### src/rtl/hub75_scan_driver.sv
// hub75_scan_driver
// Scan driver for a 64x64 HUB75 panel built from two 32-line halves with
// 1-bit colour per channel. It walks a combinational pixel source through
// line/column addresses, registers the returned bits onto the panel data
// pins, and sequences the shift clock, blanking, latch and row address.
//
// Optional build macro: HUB75_OE_DIM_EN adds the 3-bit `dim` input, which
// shortens the lit part of each line to the first 64 - 8*dim columns.
//
// Ports
//   sys_clk, sys_rst_n        system clock, asynchronous active-low reset
//   enable                    run scanning; a line in progress always completes
//   dim (HUB75_OE_DIM_EN)     brightness step, sampled in the latch cycle
//   pix_line, pix_column      registered address to the pixel source
//   pix_r1..pix_b2            pixel bits, combinational from the address
//   hub_r1..hub_b2            registered panel data
//   hub_clk                   panel shift clock (panel samples on rising edge)
//   hub_lat                   panel latch, active high
//   hub_oe_n                  panel output enable, active low
//   hub_addr                  panel row address A..E
//   frame_done                one-cycle pulse in the latch cycle of line 31
//
// state | meaning
// IDLE  | not scanning, panel dark, waits for enable
// SHIFT | shifting the 64 columns of pix_line; previous row stays lit
// BLANK | panel dark for BLANK_CYCLES ahead of the latch
// LATCH | one cycle: latch the shifted row, advance the line counter

module hub75_scan_driver #(
  parameter int CLK_DIV      = 2,
  parameter int BLANK_CYCLES = 4
) (
  input  logic       sys_clk,
  input  logic       sys_rst_n,
  input  logic       enable,
`ifdef HUB75_OE_DIM_EN
  input  logic [2:0] dim,
`endif
  output logic [4:0] pix_line,
  output logic [5:0] pix_column,
  input  logic       pix_r1,
  input  logic       pix_g1,
  input  logic       pix_b1,
  input  logic       pix_r2,
  input  logic       pix_g2,
  input  logic       pix_b2,
  output logic       hub_r1,
  output logic       hub_g1,
  output logic       hub_b1,
  output logic       hub_r2,
  output logic       hub_g2,
  output logic       hub_b2,
  output logic       hub_clk,
  output logic       hub_lat,
  output logic       hub_oe_n,
  output logic [4:0] hub_addr,
  output logic       frame_done
);

  localparam logic [1:0] ST_IDLE  = 2'd0;
  localparam logic [1:0] ST_SHIFT = 2'd1;
  localparam logic [1:0] ST_BLANK = 2'd2;
  localparam logic [1:0] ST_LATCH = 2'd3;

  localparam int PH_W = $clog2(2 * CLK_DIV);
  localparam int BL_W = (BLANK_CYCLES > 1) ? $clog2(BLANK_CYCLES) : 1;

  // Phase counter runs down; PH_TOP is the first cycle of a column (load
  // data, clock low), PH_RISE is where the clock goes high, zero is the last.
  localparam logic [PH_W-1:0] PH_TOP  = PH_W'(2 * CLK_DIV - 1);
  localparam logic [PH_W-1:0] PH_RISE = PH_W'(CLK_DIV - 1);
  localparam logic [BL_W-1:0] BL_TOP  = BL_W'(BLANK_CYCLES - 1);

  logic [1:0]      state, state_nx;
  logic [PH_W-1:0] ph_cnt, ph_nx;
  logic [BL_W-1:0] bl_cnt, bl_nx;
  logic            shown_valid, shown_nx;
  logic [4:0]      line_nx;
  logic [5:0]      column_nx;
  logic [5:0]      hub_rgb, rgb_nx;
  logic            clk_nx, lat_nx, oe_nx, done_nx;
  logic [4:0]      addr_nx;
  logic [6:0]      on_limit_nx;

  assign {hub_b2, hub_g2, hub_r2, hub_b1, hub_g1, hub_r1} = hub_rgb;

  always_comb begin
    state_nx  = state;
    ph_nx     = ph_cnt;
    bl_nx     = bl_cnt;
    shown_nx  = shown_valid;
    line_nx   = pix_line;
    column_nx = pix_column;
    rgb_nx    = hub_rgb;
    clk_nx    = hub_clk;
    lat_nx    = 1'b0;
    addr_nx   = hub_addr;
    done_nx   = 1'b0;
    case (state)
      ST_IDLE: begin
        // The line counter is kept so a restart continues where it stopped.
        shown_nx  = 1'b0;
        column_nx = 6'd0;
        clk_nx    = 1'b0;
        if (enable) begin
          state_nx = ST_SHIFT;
          ph_nx    = PH_TOP;
        end
      end
      ST_SHIFT: begin
        if (ph_cnt == PH_TOP) begin
          clk_nx = 1'b0;
          rgb_nx = {pix_b2, pix_g2, pix_r2, pix_b1, pix_g1, pix_r1};
        end
        if (ph_cnt == PH_RISE) begin
          clk_nx = 1'b1;
        end
        if (ph_cnt == '0) begin
          ph_nx     = PH_TOP;
          column_nx = pix_column + 6'd1;
          if (pix_column == 6'd63) begin
            // Column 63's high phase ends in the first BLANK cycle, exactly
            // as every other column's ends in the next column's first cycle.
            state_nx = ST_BLANK;
            bl_nx    = BL_TOP;
          end
        end else begin
          ph_nx = ph_cnt - 1'b1;
        end
      end
      ST_BLANK: begin
        clk_nx = 1'b0;
        if (bl_cnt == '0) begin
          state_nx = ST_LATCH;
          lat_nx   = 1'b1;
          addr_nx  = pix_line;
          done_nx  = (pix_line == 5'd31);
        end else begin
          bl_nx = bl_cnt - 1'b1;
        end
      end
      ST_LATCH: begin
        shown_nx = 1'b1;
        line_nx  = pix_line + 5'd1;
        ph_nx    = PH_TOP;
        state_nx = enable ? ST_SHIFT : ST_IDLE;
      end
      default: begin
        state_nx = ST_IDLE;
      end
    endcase
  end

`ifdef HUB75_OE_DIM_EN
  logic [2:0] dim_q, dim_nx;

  always_comb begin
    dim_nx = (state == ST_LATCH) ? dim : dim_q;
  end

  always_ff @(posedge sys_clk or negedge sys_rst_n) begin
    if (!sys_rst_n) begin
      dim_q <= 3'd0;
    end else begin
      dim_q <= dim_nx;
    end
  end

  assign on_limit_nx = 7'd64 - {1'b0, dim_nx, 3'b000};
`else
  assign on_limit_nx = 7'd64;
`endif

  // Output enable is registered from the next-cycle state so it is exact for
  // every cycle of SHIFT, and always high in BLANK/LATCH/IDLE.
  assign oe_nx = ~((state_nx == ST_SHIFT) && shown_nx &&
                   ({1'b0, column_nx} < on_limit_nx));

  always_ff @(posedge sys_clk or negedge sys_rst_n) begin
    if (!sys_rst_n) begin
      state       <= ST_IDLE;
      ph_cnt      <= '0;
      bl_cnt      <= '0;
      shown_valid <= 1'b0;
      pix_line    <= 5'd0;
      pix_column  <= 6'd0;
      hub_rgb     <= 6'd0;
      hub_clk     <= 1'b0;
      hub_lat     <= 1'b0;
      hub_oe_n    <= 1'b1;
      hub_addr    <= 5'd0;
      frame_done  <= 1'b0;
    end else begin
      state       <= state_nx;
      ph_cnt      <= ph_nx;
      bl_cnt      <= bl_nx;
      shown_valid <= shown_nx;
      pix_line    <= line_nx;
      pix_column  <= column_nx;
      hub_rgb     <= rgb_nx;
      hub_clk     <= clk_nx;
      hub_lat     <= lat_nx;
      hub_oe_n    <= oe_nx;
      hub_addr    <= addr_nx;
      frame_done  <= done_nx;
    end
  end

endmodule

### config.mk
export PLATFORM = ihp-sg13g2
export DESIGN_NAME = hub75_scan_driver
export DESIGN_NICKNAME = d
export VERILOG_FILES = /design/src/rtl/hub75_scan_driver.sv
export SDC_FILE = /design/constraint.sdc
export NUM_CORES = 1
export LEC_CHECK = 0
export ABC_CLOCK_PERIOD_IN_PS = 2800
export BUFFER_PORTS_ARGS = -buffer_cell sg13g2_buf_2
export CAP_MARGIN = 20
export CORE_MARGIN = 24
export CORE_UTILIZATION = 25
export DETAILED_ROUTE_END_ITERATION = 8
export PLACE_DENSITY = 0.51
export SLEW_MARGIN = 20
export SYNTH_ARGS = -nofsm -noshare
export SYNTH_HDL_FRONTEND = slang
export SYNTH_SLANG_ARGS = --single-unit
### constraint.sdc
create_clock -name sys_clk -period 2.8 [get_ports sys_clk]
set_input_delay 0.7 -clock sys_clk [delete_from_list [all_inputs] [get_ports sys_clk]]
set_output_delay 0.7 -clock sys_clk [all_outputs]
set_load 0.005 [all_outputs]
==> results of run 1 <==
-- power breakdown --
part           total, mW  internal [mW]  switching (mW)
clock              0.243          0.125           0.117
sequential         0.803          0.757          0.0464
combinational      0.175         0.0992          0.0754
total               1.22          0.981           0.239
-- area by class of cell --
cell class              instances  area share
clock inverters                 7      0.0122
flip-flops and latches         33       0.517
multi-input cells              85       0.297
repair buffers                 43       0.120
inverters                       7      0.0122
clock buffers                   9      0.0418
-- how the worst min path moves through the flow --
stage,from,end,slack [ps]
finish,pix_line[4],pix_line[4],310
CTS,pix_line[4],pix_line[4],300
detailed placement,pix_line[4],pix_line[4],290
floorplan,pix_line[4],pix_line[4],280
global route,hub_addr[3],hub_addr[3],330
global placement,pix_line[4],pix_line[4],290
-- cell usage in the layout, fill, tap and decap left out, drive strengths merged, types with 2 or more instances in the layout --
cell    count
o21ai      12
a21o        3
xor2        2
or2         2
nand3       4
xnor2       4
nor2        7
nand2b      3
nand2      10
inv        14
dfrbpq     33
and3        2
nor3        3
buf        52
nand4       4
mux2       11
and2        2
a21oi      11
-- sequential cells by signal, summed over array words and instances, names as in the netlist --
register / flops
bl_cnt: 2
frame_done: 1
hub_addr: 5
hub_clk: 1
hub_lat: 1
hub_oe_n: 1
hub_rgb: 6
ph_cnt: 2
pix_column: 6
pix_line: 5
shown_valid: 1
state: 2
-- metal layers --
layer / global-route usage / part of all wire
Metal4: 0 / 0.0052
Metal3: 0.0576 / 0.51
Metal2: 0.0685 / 0.49
Metal5: 0 / 0
-- logic make-up (layout without fill, tap and decap cells) --
logic type	count (synthesis)	in the layout	share of synthesized area
simple gates	41	41	0.144
buf+inv	12	66	0.0443
xor+xnor	6	6	0.0327
flops	33	33	0.607
compound gates	27	27	0.0968
mux	11	11	0.0750
==> flow_results.org, run 1 <==
** STA
- In the finished design, the share of the clock period the worst path needs comes to 0.460.
- Worst-case hold slack :: 310 ps
- Final-report max-slew violation count :: 0
- Summed negative setup slack over all endpoints :: 0 ps
- Hold Violations, Final :: 0
- Max-slew headroom at the worst pin :: 0.854
- Clock skew on the completed layout was measured at 4.36 ps.
- Highest attainable clock frequency :: 777 MHz
- Number of max-fanout violations in the final report :: 0
- Final Worst Setup Slack :: 1510 ps
- Slew at the pin with the worst max-slew slack :: 366 ps
- Period minus WS final :: 1290 ps
- Setup repair after global routing left no endpoint under its margin.
- Final setup violating endpoints :: 0

** Placed design
- Once placement completed, the tool counted placed cells totaling 168.
- The count of buffers added on input and output ports is 34.
- Once detailed placement completed, the half-perimeter wirelength came to 3770 microns.
- Routability-driven placement congestion ratio :: 0.511
- In this run the cell area measured after placement is 2960 sq um.
- Prior to clock tree synthesis, the placed netlist has a worst setup slack of 1330 ps.

** Synthesis
- The number of nets in the synthesized netlist is 139.
- Post-synthesis register bit count :: 33
- Synthesis warning total :: 1
- Primary flip-flop cell chosen by synthesis mapping :: sg13g2_dfrbpq_1
- Of the post-synthesis cell area, the dominant cell type holds 0.607.
- Synth Cell Area :: 2660 sq um
- Cells taking the most area after synthesis :: sg13g2_dfrbpq_1 (61%), sg13g2_mux2_1 (7.5%), sg13g2_o21ai_1 (4.1%), sg13g2_a21oi_1 (3.7%), sg13g2_nand2_1 (2.7%)
- Share of synthesized area occupied by flip-flops and latches :: 0.607
- The most common cell in the synthesized netlist is sg13g2_dfrbpq_1.
- Sorting the synthesized cells by how often they occur yields sg13g2_dfrbpq_1 (33), sg13g2_o21ai_1 (12), sg13g2_a21oi_1 (11), sg13g2_mux2_1 (11), sg13g2_nand2_1 (10).
- In this run the mean area of a mapped cell was 20.5 sq um.
- Cell count after synthesis :: 130
- The netlist uses 27 different library cells.
- The largest total area in the synthesized netlist belongs to sg13g2_dfrbpq_1.

** Critical path
- The cell family contributing the most delay on the critical path is flip-flops.
- At the worst endpoint, the required time is 2100 ps.
- Critical path class :: flop to output pin
- Together, buffers and inverters on the worst path number 1.
- Endpoint of the most critical register-to-register path :: hub_rgb[1]
- Crit path launch type :: flop
- CP max-delay cell :: sg13g2_dfrbpq_1
- In this run the number of cells on the critical path is 1.
- The critical path goes through buf_2.
- The critical path starts at pix_line[0].
- On the worst path, the slowest cell contributes a delay of 250 ps.
- Worst R2R Setup Slack :: 1570 ps
- CP Capture Point :: pix_line[0]
- CP max FO :: 6
- STA classifies the critical path endpoint as an output pin.
- Crit Reg-Reg Startpoint :: state[0]
- Data on the critical path arrives at its endpoint at 590 ps.
- Measured in cells, the most critical reg-to-reg path has a length of 4.

** Clock tree
- Clock Root Buffer :: sg13g2_buf_4
- Number of instances resized during post-cts repair :: 0
- CTS tree :: built
- Clock edge transition at the registers on the reported setup and hold paths :: 40 ps
- Worst skew pair latency :: 220 ps
- In this run, post-CTS hold repair placed 0 buffers.
- H-tree depth :: 3
- Number of buffers created by CTS :: 9
- In this run the deepest clock path goes through 2 buffers.
- The clock drives 33 sinks.
- Setup Buffers After CTS :: 0

** Detailed routing
- For this run, the detailed router's first-pass iteration total came to 4.
- Via density per instance :: 5.95
- DR WL Metal3 :: 2530 microns
- DR vias :: 1,095
- In this run the remaining antenna-violating nets after routing total 0.
- Wire segments on Metal4 add up to 26 microns in the final route.
- After detailed routing, the total wire length is 4990 microns.
- Sum of routed wire segments on Metal2 :: 2440 microns
- For this run, design rule violations remaining after detail routing come to 0.
- After the first detailed-routing iteration, the DRC count stood at 32.
- Dividing the detail-routed wire length by the instance count gives 27.1 microns.

** Floorplanning
- Die extent in x :: 151 microns
- Number of rows created at floorplan :: 26
- For this configuration, the core starts out at a cell density of 0.264.
- Area of the die :: 22,900 sq um
- Tap insertion was completed with 0 tapcells.
- Top-level I/O count :: 35
- Measured along the y axis, the die boundary spans 151 microns.
- The floorplan step defined a core boundary enclosing 10,100 sq um.

** Cells and area
- The sequential cells in the finished layout cover a total of 1620 sq um.
- The finished layout holds 184 standard cells, fillers aside.
- Nets :: 188
- Layout Cell Area excl Fill :: 3120 sq um
- The repair_antennas step left the layout with diodes totalling 0.
- Summing all multi-input logic gate instances after layout gives 927 sq um.
- Utilization after layout :: 0.309
- The area growth from synthesis to layout is 17.4%.
- The filler cells instantiated in the layout total 675.
- In the final layout, the share of cells above drive strength 1 is 0.250.

** Run status
- Result of the run :: finished, final reports clean

** Hold path
- Counting instances, the worst hold path has a depth of 1.
- In this run the worst hold path is classified as flop to flop.

** Global route
- Global routing usage summed across all routing layers :: 0.0313
- Antenna violations before repair :: 0
- Global-route wire length before repair :: 7460 microns
- The number of global-route vias before repair is 1,100.
- Entering global routing, the biggest net connects 9 pins.
- The total overflow left after global routing is 0.

** Job
- Max-cap violations in this run came to 0.

** Pwr
- Dividing total power by cell area gives a power density of 391 nW/um^2.
- Static Leakage :: 449 nW
- Peak supply drop :: 1.95 mV
- Pwr Total :: 1.22 mW
Note: power is estimated with default switching activity, not from simulation.
==> run 2, diff against run 1 <==
- ABC_AREA: unset -> 1
- ABC_CLOCK_PERIOD_IN_PS: 2800 -> 1050
- PLACE_DENSITY: 0.51 -> 0.53
- clock period: 2.8 -> 1.05 ns (I/O delays scaled with it)
==> flow_results.org, run 2 <==
** Synthesis
- Synth area leader :: sg13g2_dfrbpq_1
- The most common cell in the synthesized netlist is sg13g2_dfrbpq_1.
- The sequential share of the synthesized area was 0.636 (+0.0291).
- Synth Cell Area :: 2540 sq um (-4.6%)
- Post-Syn Nets :: 142 (+2.2%)
- Synthesis warning total :: 1 (unchanged)
- In the post-synthesis netlist, the biggest area contributors are sg13g2_dfrbpq_1 (64%), sg13g2_a21oi_1 (5.0%), sg13g2_mux2_1 (4.3%), sg13g2_nor2_1 (3.7%), sg13g2_inv_1 (3.6%).
- Among all flip-flop cells after synthesis, the most frequent one is sg13g2_dfrbpq_1.
- The synthesis-stage register bit count came to 33 (unchanged).
- Cell count after synthesis :: 133 (+2.3%)
- Number of distinct library cells after synthesis :: 22 (-19%)
- Leading post-synthesis cells by instance count :: sg13g2_dfrbpq_1 (33), sg13g2_inv_1 (17), sg13g2_a21oi_1 (14), sg13g2_nor2_1 (13), sg13g2_nand2_1 (10)
- The average footprint of a synthesized cell was 19.1 sq um (-6.7%).
- Share of the synthesized area in the top cell type :: 0.636 (+0.0291)

** Placed design
- The post-placement worst setup slack came to 59.4 ps (-1270 ps).
- The half-perimeter wire length after placement came to 3680 microns (-2.6%).
- The number of placed instances with taps included came to 177 (+5.4%).
- Port Buf Inserts :: 34 (unchanged)
- The final weighted congestion in routability-driven placement is 0.507 (-0.76%).

** Detailed routing
- The number of nets with antenna violations after routing was 0 (unchanged).
- Router iterations before antenna repair :: 4 (unchanged)
- The average vias per placed instance is 5.28 (-11%).
- DR vias :: 1,040 (-5.0%)
- The violation count after the first detailed-routing iteration is 22 (-31%).
- Wire length per cell :: 23.8 microns (-12%)
- Residual DRC count :: 0 (unchanged)
- The wire length reported by the detailed router is 4680 microns (-6.1%).

** STA
- In the finished design, the share of the clock period the worst path needs comes to 0.914.
- Final setup violating endpoints :: 0 (unchanged)
- Hold Violations, Final :: 0 (unchanged)
- Based on the critical path, the design can be clocked at up to 1040 MHz.
- The summed negative setup slack over all endpoints was 0 ps (unchanged).
- Worst setup skew after layout :: 3.53 ps (-0.826 ps)
- The final-report max-slew violation count was 0 (unchanged).
- Slew at the pin with the worst max-slew slack :: 222 ps (-145 ps)
- The clock period could shrink to 959 ps.
- Max-slew headroom at the worst pin :: 0.912 (+0.0578)
- Final Worst Setup Slack :: 90.7 ps (-1420 ps)
- Number of max-fanout violations in the final report :: 0 (unchanged)

** Cells and area
- Largest registers in the final layout :: hub_rgb: 6 flops, pix_column: 6 flops
- Area Growth Syn to Fin :: 23.8%
- The area taken by flip-flops and latches came to 1620 sq um (unchanged).
- Nets :: 201 (+6.9%)
- The share of cells above drive strength 1 was 0.320 (+0.0698).
- The number of non-filler instances in the completed layout is 197 (+7.1%).
- The multi-input gate area in the final layout was 802 sq um (-14%).
- The top cell types in the final layout, fill and taps aside, are sg13g2_buf_2 (37), sg13g2_dfrbpq_1 (33), sg13g2_inv_1 (24), sg13g2_nor2_1 (13), sg13g2_a21oi_1 (13).
- Most common cell after layout, fill and taps aside :: sg13g2_buf_2
- Number of filler instances in the final layout :: 666 (-1.3%)
- The number of antenna cells inserted came to 0 (unchanged).

** Global route
- The number of global-route vias before repair came to 1,087 (-1.2%).
- Pin count of the biggest net entering global routing :: 9 (unchanged)
- Antenna violations before repair :: 0 (unchanged)
- The leftover overflow at the end of global routing came to 0 (unchanged).
- Global-route wire length before repair :: 7030 microns (-5.7%)
- The all-layer global routing usage was 0.0301 (-0.00117).

** Pwr
- Areal power density over the cells :: 754 nW/um^2 (+93%)
- The total power after layout came to 2.37 mW (+94%).
- The leakage dissipation came to 436 nW (-2.9%).
- The largest voltage drop on the vdd net came to 4.04 mV (+110%).

** Job
- The number of max-cap violations was 0 (unchanged).

** Clock tree
- The TritonCTS buffer count is 9 (unchanged).
- Clock net sink count :: 33 (unchanged)
- The register clock-pin slew on the reported worst setup and hold paths was 40 ps (about the same).
- TritonCTS built the clock tree.
- Worst skew pair latency :: 220 ps (about the same)
- The deepest clock path buffer count came to 2 (unchanged).
- Clock Root Buffer :: sg13g2_buf_4
- H-tree depth :: 3 (unchanged)

** Floorplanning
- The I/O pin total came to 35 (unchanged).
- Die extent in x :: 149 microns (-1.6%)
- Die height :: 149 microns (-1.6%)
- The area enclosed by the die boundary is 22,100 sq um (-3.1%).
- Number of rows created at floorplan :: 26 (unchanged)
- The well-tap cell count was 0 (unchanged).
- Area of the core :: 9910 sq um (-1.9%)
- Effective utilization at floorplan :: 0.256 (-0.00725)

** Hold path
- The min-delay analysis places its worst path in the category input port to flop.

** Critical path
- Critical path class :: flop to flop
- The signal on the critical path passes through nand2_2, nor2_2, nand4_1, nand2_2, nor2b_2, nor2b_2.
- Crit path launch type :: flop
- On the critical path, the stage with the largest delay is an instance of sg13g2_dfrbpq_1.
- The worst setup path is captured at a flop.
- Arr. time, crit path :: 1060 ps (+470 ps)
- The required time of the worst setup path is 1150 ps (-950 ps).
- CP max FO :: 7 (+1)
- The largest stage delay on the critical path is 250 ps (about the same).

** Run status
- The run finished with clean final reports.
-- run 2: timing repair --
action / in CTS / in global routing
gates resized for setup: 0 / 2
endpoints found under the setup margin: 0 / 4
setup buffers: 0 / 4
hold buffers: 0 / 0
-- run 2: metrics by stage --
step	cell area, sq um	hold WS, ps	util
after floorplan	2540	275	-
after global placement	2940	285	0.297
after detailed placement	2940	284	0.297
after CTS	3110	221	0.314
after global routing	3140	210	0.317
final	3140	230	0.317
-- run 2: critical path: cells and delay by family (launching register included) --
kind             cells  cell delay, ps
flip-flops           1             250
AND/OR/NAND/NOR      6             580
-- run 2: final timing paths --
kind	endpoint	cells after the start	slack [ps]	startpoint
setup / recovery	bl_cnt[0]	6	90	state[0]
hold / removal	hub_rgb[0]	2	230	pix_r1
setup reg to reg	bl_cnt[0]	6	90	state[0]
hold reg to reg	pix_line[4]	1	290	pix_line[4]
max in group asynchronous	pix_column[2]	2	480	sys_rst_n
min in group asynchronous	pix_line[4]	1	280	sys_rst_n
-- run 2: final cells by class --
class / instances / area share
inverter: 20 / 0.0375
timing repair buffer: 49 / 0.140
clock buffer: 9 / 0.0415
multi-input combinational: 79 / 0.255
clock inverter: 7 / 0.0121
sequential: 33 / 0.514
-- run 2: report_power, final --
| part | switching [mW] | internal, mW |
|---|---|---|
| combinational | 0.0243 | 0.0241 |
| sequential | 0.00314 | 1.68 |
| clock | 0.306 | 0.333 |
| total | 0.334 | 2.04 |
-- run 2: cell families (layout without fill, tap and decap cells) --
kind of cell / count (synthesis) / count (layout) / synth area share
and+or+nand+nor: 46 / 46 / 0.164
DFF: 33 / 33 / 0.636
AOI/OAI and AO/OA: 23 / 23 / 0.0843
buffers and inverters: 21 / 85 / 0.0500
muxes: 6 / 6 / 0.0429
xor gates and xnor gates: 4 / 4 / 0.0229
-- run 2: routing by layer --
metal | wire, microns | global-route usage
Metal2 | 2500 | 0.0679
Metal3 | 2160 | 0.0538
Metal4 | 30 | 0
Metal5 | 0 | 0
==> run 3, diff against run 2 <==
- CORE_UTILIZATION: 25 -> 42
- PLACE_DENSITY: 0.53 -> 0.77
==> flow_results.org, run 3 (synthesis gave the netlist of run 2 again) <==
** Floorplanning
- The starting density of the core came to 0.455 (+0.198).
- The horizontal extent of the die came to 126 microns (-15%).
- The core area is 5580 sq um (-44%).
- The cell row count came to 19 (-27%).
- The area enclosed by the die boundary is 15,800 sq um (-29%).
- Top-level I/O count :: 35 (unchanged)
- The die outline height came to 126 microns (-15%).
- Number of tap cells added at floorplan :: 0 (unchanged)

** Run status
- Result of the run :: finished, final reports clean

** Global route
- Pin count of the biggest net entering global routing :: 9 (unchanged)
- The global routing Metal4 resource utilization came to 0 (unchanged).
- The initial antenna violation count was 0 (unchanged).
- Metal2 Usage GRT :: 0.112 (+0.0445)
- The global routing stage identified its most utilized layer as Metal2.
- Global routing usage summed across all routing layers :: 0.0415 (+0.0114)
- Global-route wire length before repair :: 6930 microns (-1.5%)
- The leftover overflow at the end of global routing came to 0 (unchanged).
- Via count of the first global-routing pass :: 1,078 (-0.83%)
- The Metal3 usage in global routing came to 0.0597 (+0.00598).

** STA
- Period minus WS final :: 926 ps (-33.2 ps)
- Slew at the pin with the worst max-slew slack :: 225 ps (+3.15 ps)
- The max-fanout violation count came to 0 (unchanged).
- Hold Violations, Final :: 0 (unchanged)
- Summed negative setup slack over all endpoints :: 0 ps (unchanged)
- The worst slew margin relative to its limit was 0.910 (-0.00126).
- The worst setup skew after layout was 5.65 ps (+2.12 ps).
- The number of endpoints failing setup at the final stage is 0 (unchanged).
- The post-route worst hold slack is 241 ps (+10.2 ps).
- The top achievable clock speed is 1080 MHz (+3.6%).
- The period utilization is 0.882 (-0.0316).
- The final-report max-slew violation count came to 0 (unchanged).
- Setup repair after global routing left no endpoint under its margin.

** Clock tree
- Longest Clk Path Bufs :: 2 (unchanged)
- The TritonCTS buffer count came to 9 (unchanged).
- TritonCTS built the clock tree.
- The level count of the clock H-tree came to 3 (unchanged).
- Clock Root Buffer :: sg13g2_buf_4
- Worst skew pair latency :: 220 ps (about the same)
- Clock net sink count :: 33 (unchanged)
- The register clock-pin slew on the reported worst setup and hold paths came to 40 ps (about the same).

** Detailed routing
- The wire length reported by the detailed router came to 4360 microns (-6.8%).
- The violation count after the first detailed-routing iteration is 77 (+250%).
- Number of nets with antenna violations after detailed routing :: 0 (unchanged)
- The Metal4 layer wire length in the routed design came to 32 microns (+6.7%).
- Sum of routed wire segments on Metal2 :: 2610 microns (+4.4%)
- Wire length per cell :: 22.6 microns (-4.9%)
- The total vias in the final route was 1,036 (-0.38%).
- The average vias per placed instance was 5.37 (+1.7%).
- The number of detailed-route iterations in the first pass was 4 (unchanged).
- The amount of wire on Metal3 after detailed routing is 1730 microns (-20%).
- The number of remaining DRC errors came to 0 (unchanged).

** Job
- The number of max-cap violations came to 0 (unchanged).

** Pwr
- The power density relative to cell area is 763 nW/um^2 (+1.1%).
- The total power after layout was 2.36 mW (-0.52%).
- Static Leakage :: 172 nW (-61%)
- Peak supply drop :: 3.36 mV (-17%)

** Critical path
- CP max-delay cell :: sg13g2_dfrbpq_1
- The number of buffer and inverter instances along the worst setup path came to 2 (+2).
- The required time of the worst setup path was 1140 ps (about the same).
- The signal on the critical path passes through inv_4, nand2_2, a21oi_1, buf_1, nor3_1, nand2_1, nor2b_1.
- The critical path is of the flop to flop type.
- R2R depth :: 7 (+1)
- The startpoint identified for the worst register-to-register timing path is state[1].
- Nature of the critical path endpoint :: flop
- Crit-path leading delay family :: simple AND/OR/NAND/NOR gates
- Crit path launch type :: flop
- Worst R2R Setup Slack :: 120 ps (+30 ps)
- CP max FO :: 4 (-3)
- Maximum single-stage delay on the critical path :: 230 ps (-20 ps)
- The most critical setup path has its startpoint at state[1].
- The critical path arrival was 1020 ps (-40 ps).
- Endpoint of the most critical register-to-register path :: hub_oe_n

** Cells and area
- The largest registers in the layout are hub_rgb: 6 flops, pix_column: 6 flops.
- Layout cell share with drive strength beyond 1 :: 0.316 (-0.00373)
- Area Growth Syn to Fin :: 21.8%
- The library cells used most frequently in the layout, excluding fill and tap cells, are sg13g2_buf_2 (35), sg13g2_dfrbpq_1 (31), sg13g2_inv_1 (24), sg13g2_a21oi_1 (14), sg13g2_nor2_1 (13).
- The number of nets in the layout came to 197 (-2.0%).
- Antenna diode count :: 0 (unchanged)
- Most common cell after layout, fill and taps aside :: sg13g2_buf_2

** Hold path
- The hold-critical path depth was 2 (unchanged).
- For hold timing, the worst endpoint is hub_rgb[0].
- Worst min path class :: input port to flop
- In this run the most critical hold path is launched from pix_r1.

** Placed design
- Port Buf Inserts :: 34 (unchanged)
- The half-perimeter wire length after placement is 3540 microns (-3.8%).
- Routability-driven placement congestion ratio :: 0.547 (+7.9%)
[run 3: stage by stage]
step | cells | worst slack (ps) | util | instance area [sq um]
finish | 193 | 124 | 0.554 | 3090
global route | 193 | 13.7 | 0.554 | 3090
CTS | 192 | 49.9 | 0.552 | 3080
detailed placement | 176 | 69.5 | 0.521 | 2910
global placement | 176 | 103 | 0.521 | 2910
floorplan | 133 | 205 | - | 2540
[run 3: area by class of cell]
cell class	count	area [sq um]
sequential	33	1620
fill	314	2490
timing repair buffer	45	390
multi-input combinational	79	797
clock buffer	9	131
inverter	20	118
clock inverter	7	38.1
[run 3: worst max path at each step]
| stage | slack, ps | endpoint | cells after the start |
|---|---|---|---|
| 2_1_floorplan | 200 | bl_cnt[0] | 6 |
| 3_3_place_gp | 100 | hub_addr[2] | 6 |
| 3_5_place_dp | 70 | hub_addr[1] | 6 |
| 4_1_cts | 50 | hub_addr[0] | 6 |
| 5_1_grt | 10 | pix_column[4] | 7 |
| 6_report | 120 | hub_oe_n | 7 |
[run 3: where the power goes]
group          internal, mW  switching (mW)  total [mW]
registers              1.68         0.00344        1.68
clock network         0.333           0.296       0.630
logic                0.0209          0.0245      0.0454
[run 3: timing repair]
| item | 4_1_cts | 5_1_grt |
|---|---|---|
| gates resized for setup | 0 | 2 |
| setup endpoints to repair | 0 | 6 |
| endpoints found under the hold margin | 0 | 0 |
| hold buffers | 0 | 0 |
| setup buffers | 0 | 1 |
[run 3: layer usage]
| metal | up-vias | share of wire |
|---|---|---|
| Metal1 | 574 | - |
| Metal3 | 8 | 0.40 |
| Metal4 | 0 | 0.0073 |
| Metal2 | 454 | 0.60 |
| Metal5 | - | 0 |
[run 3: worst reg2reg max path: stages, from the launching register on]
cell and delay [ps]:
sg13g2_dfrbpq_1 230, sg13g2_inv_4 50, sg13g2_nand2_2 80, sg13g2_a21oi_1 120
sg13g2_buf_1 120, sg13g2_nor3_1 50, sg13g2_nand2_1 60, sg13g2_nor2b_1 100
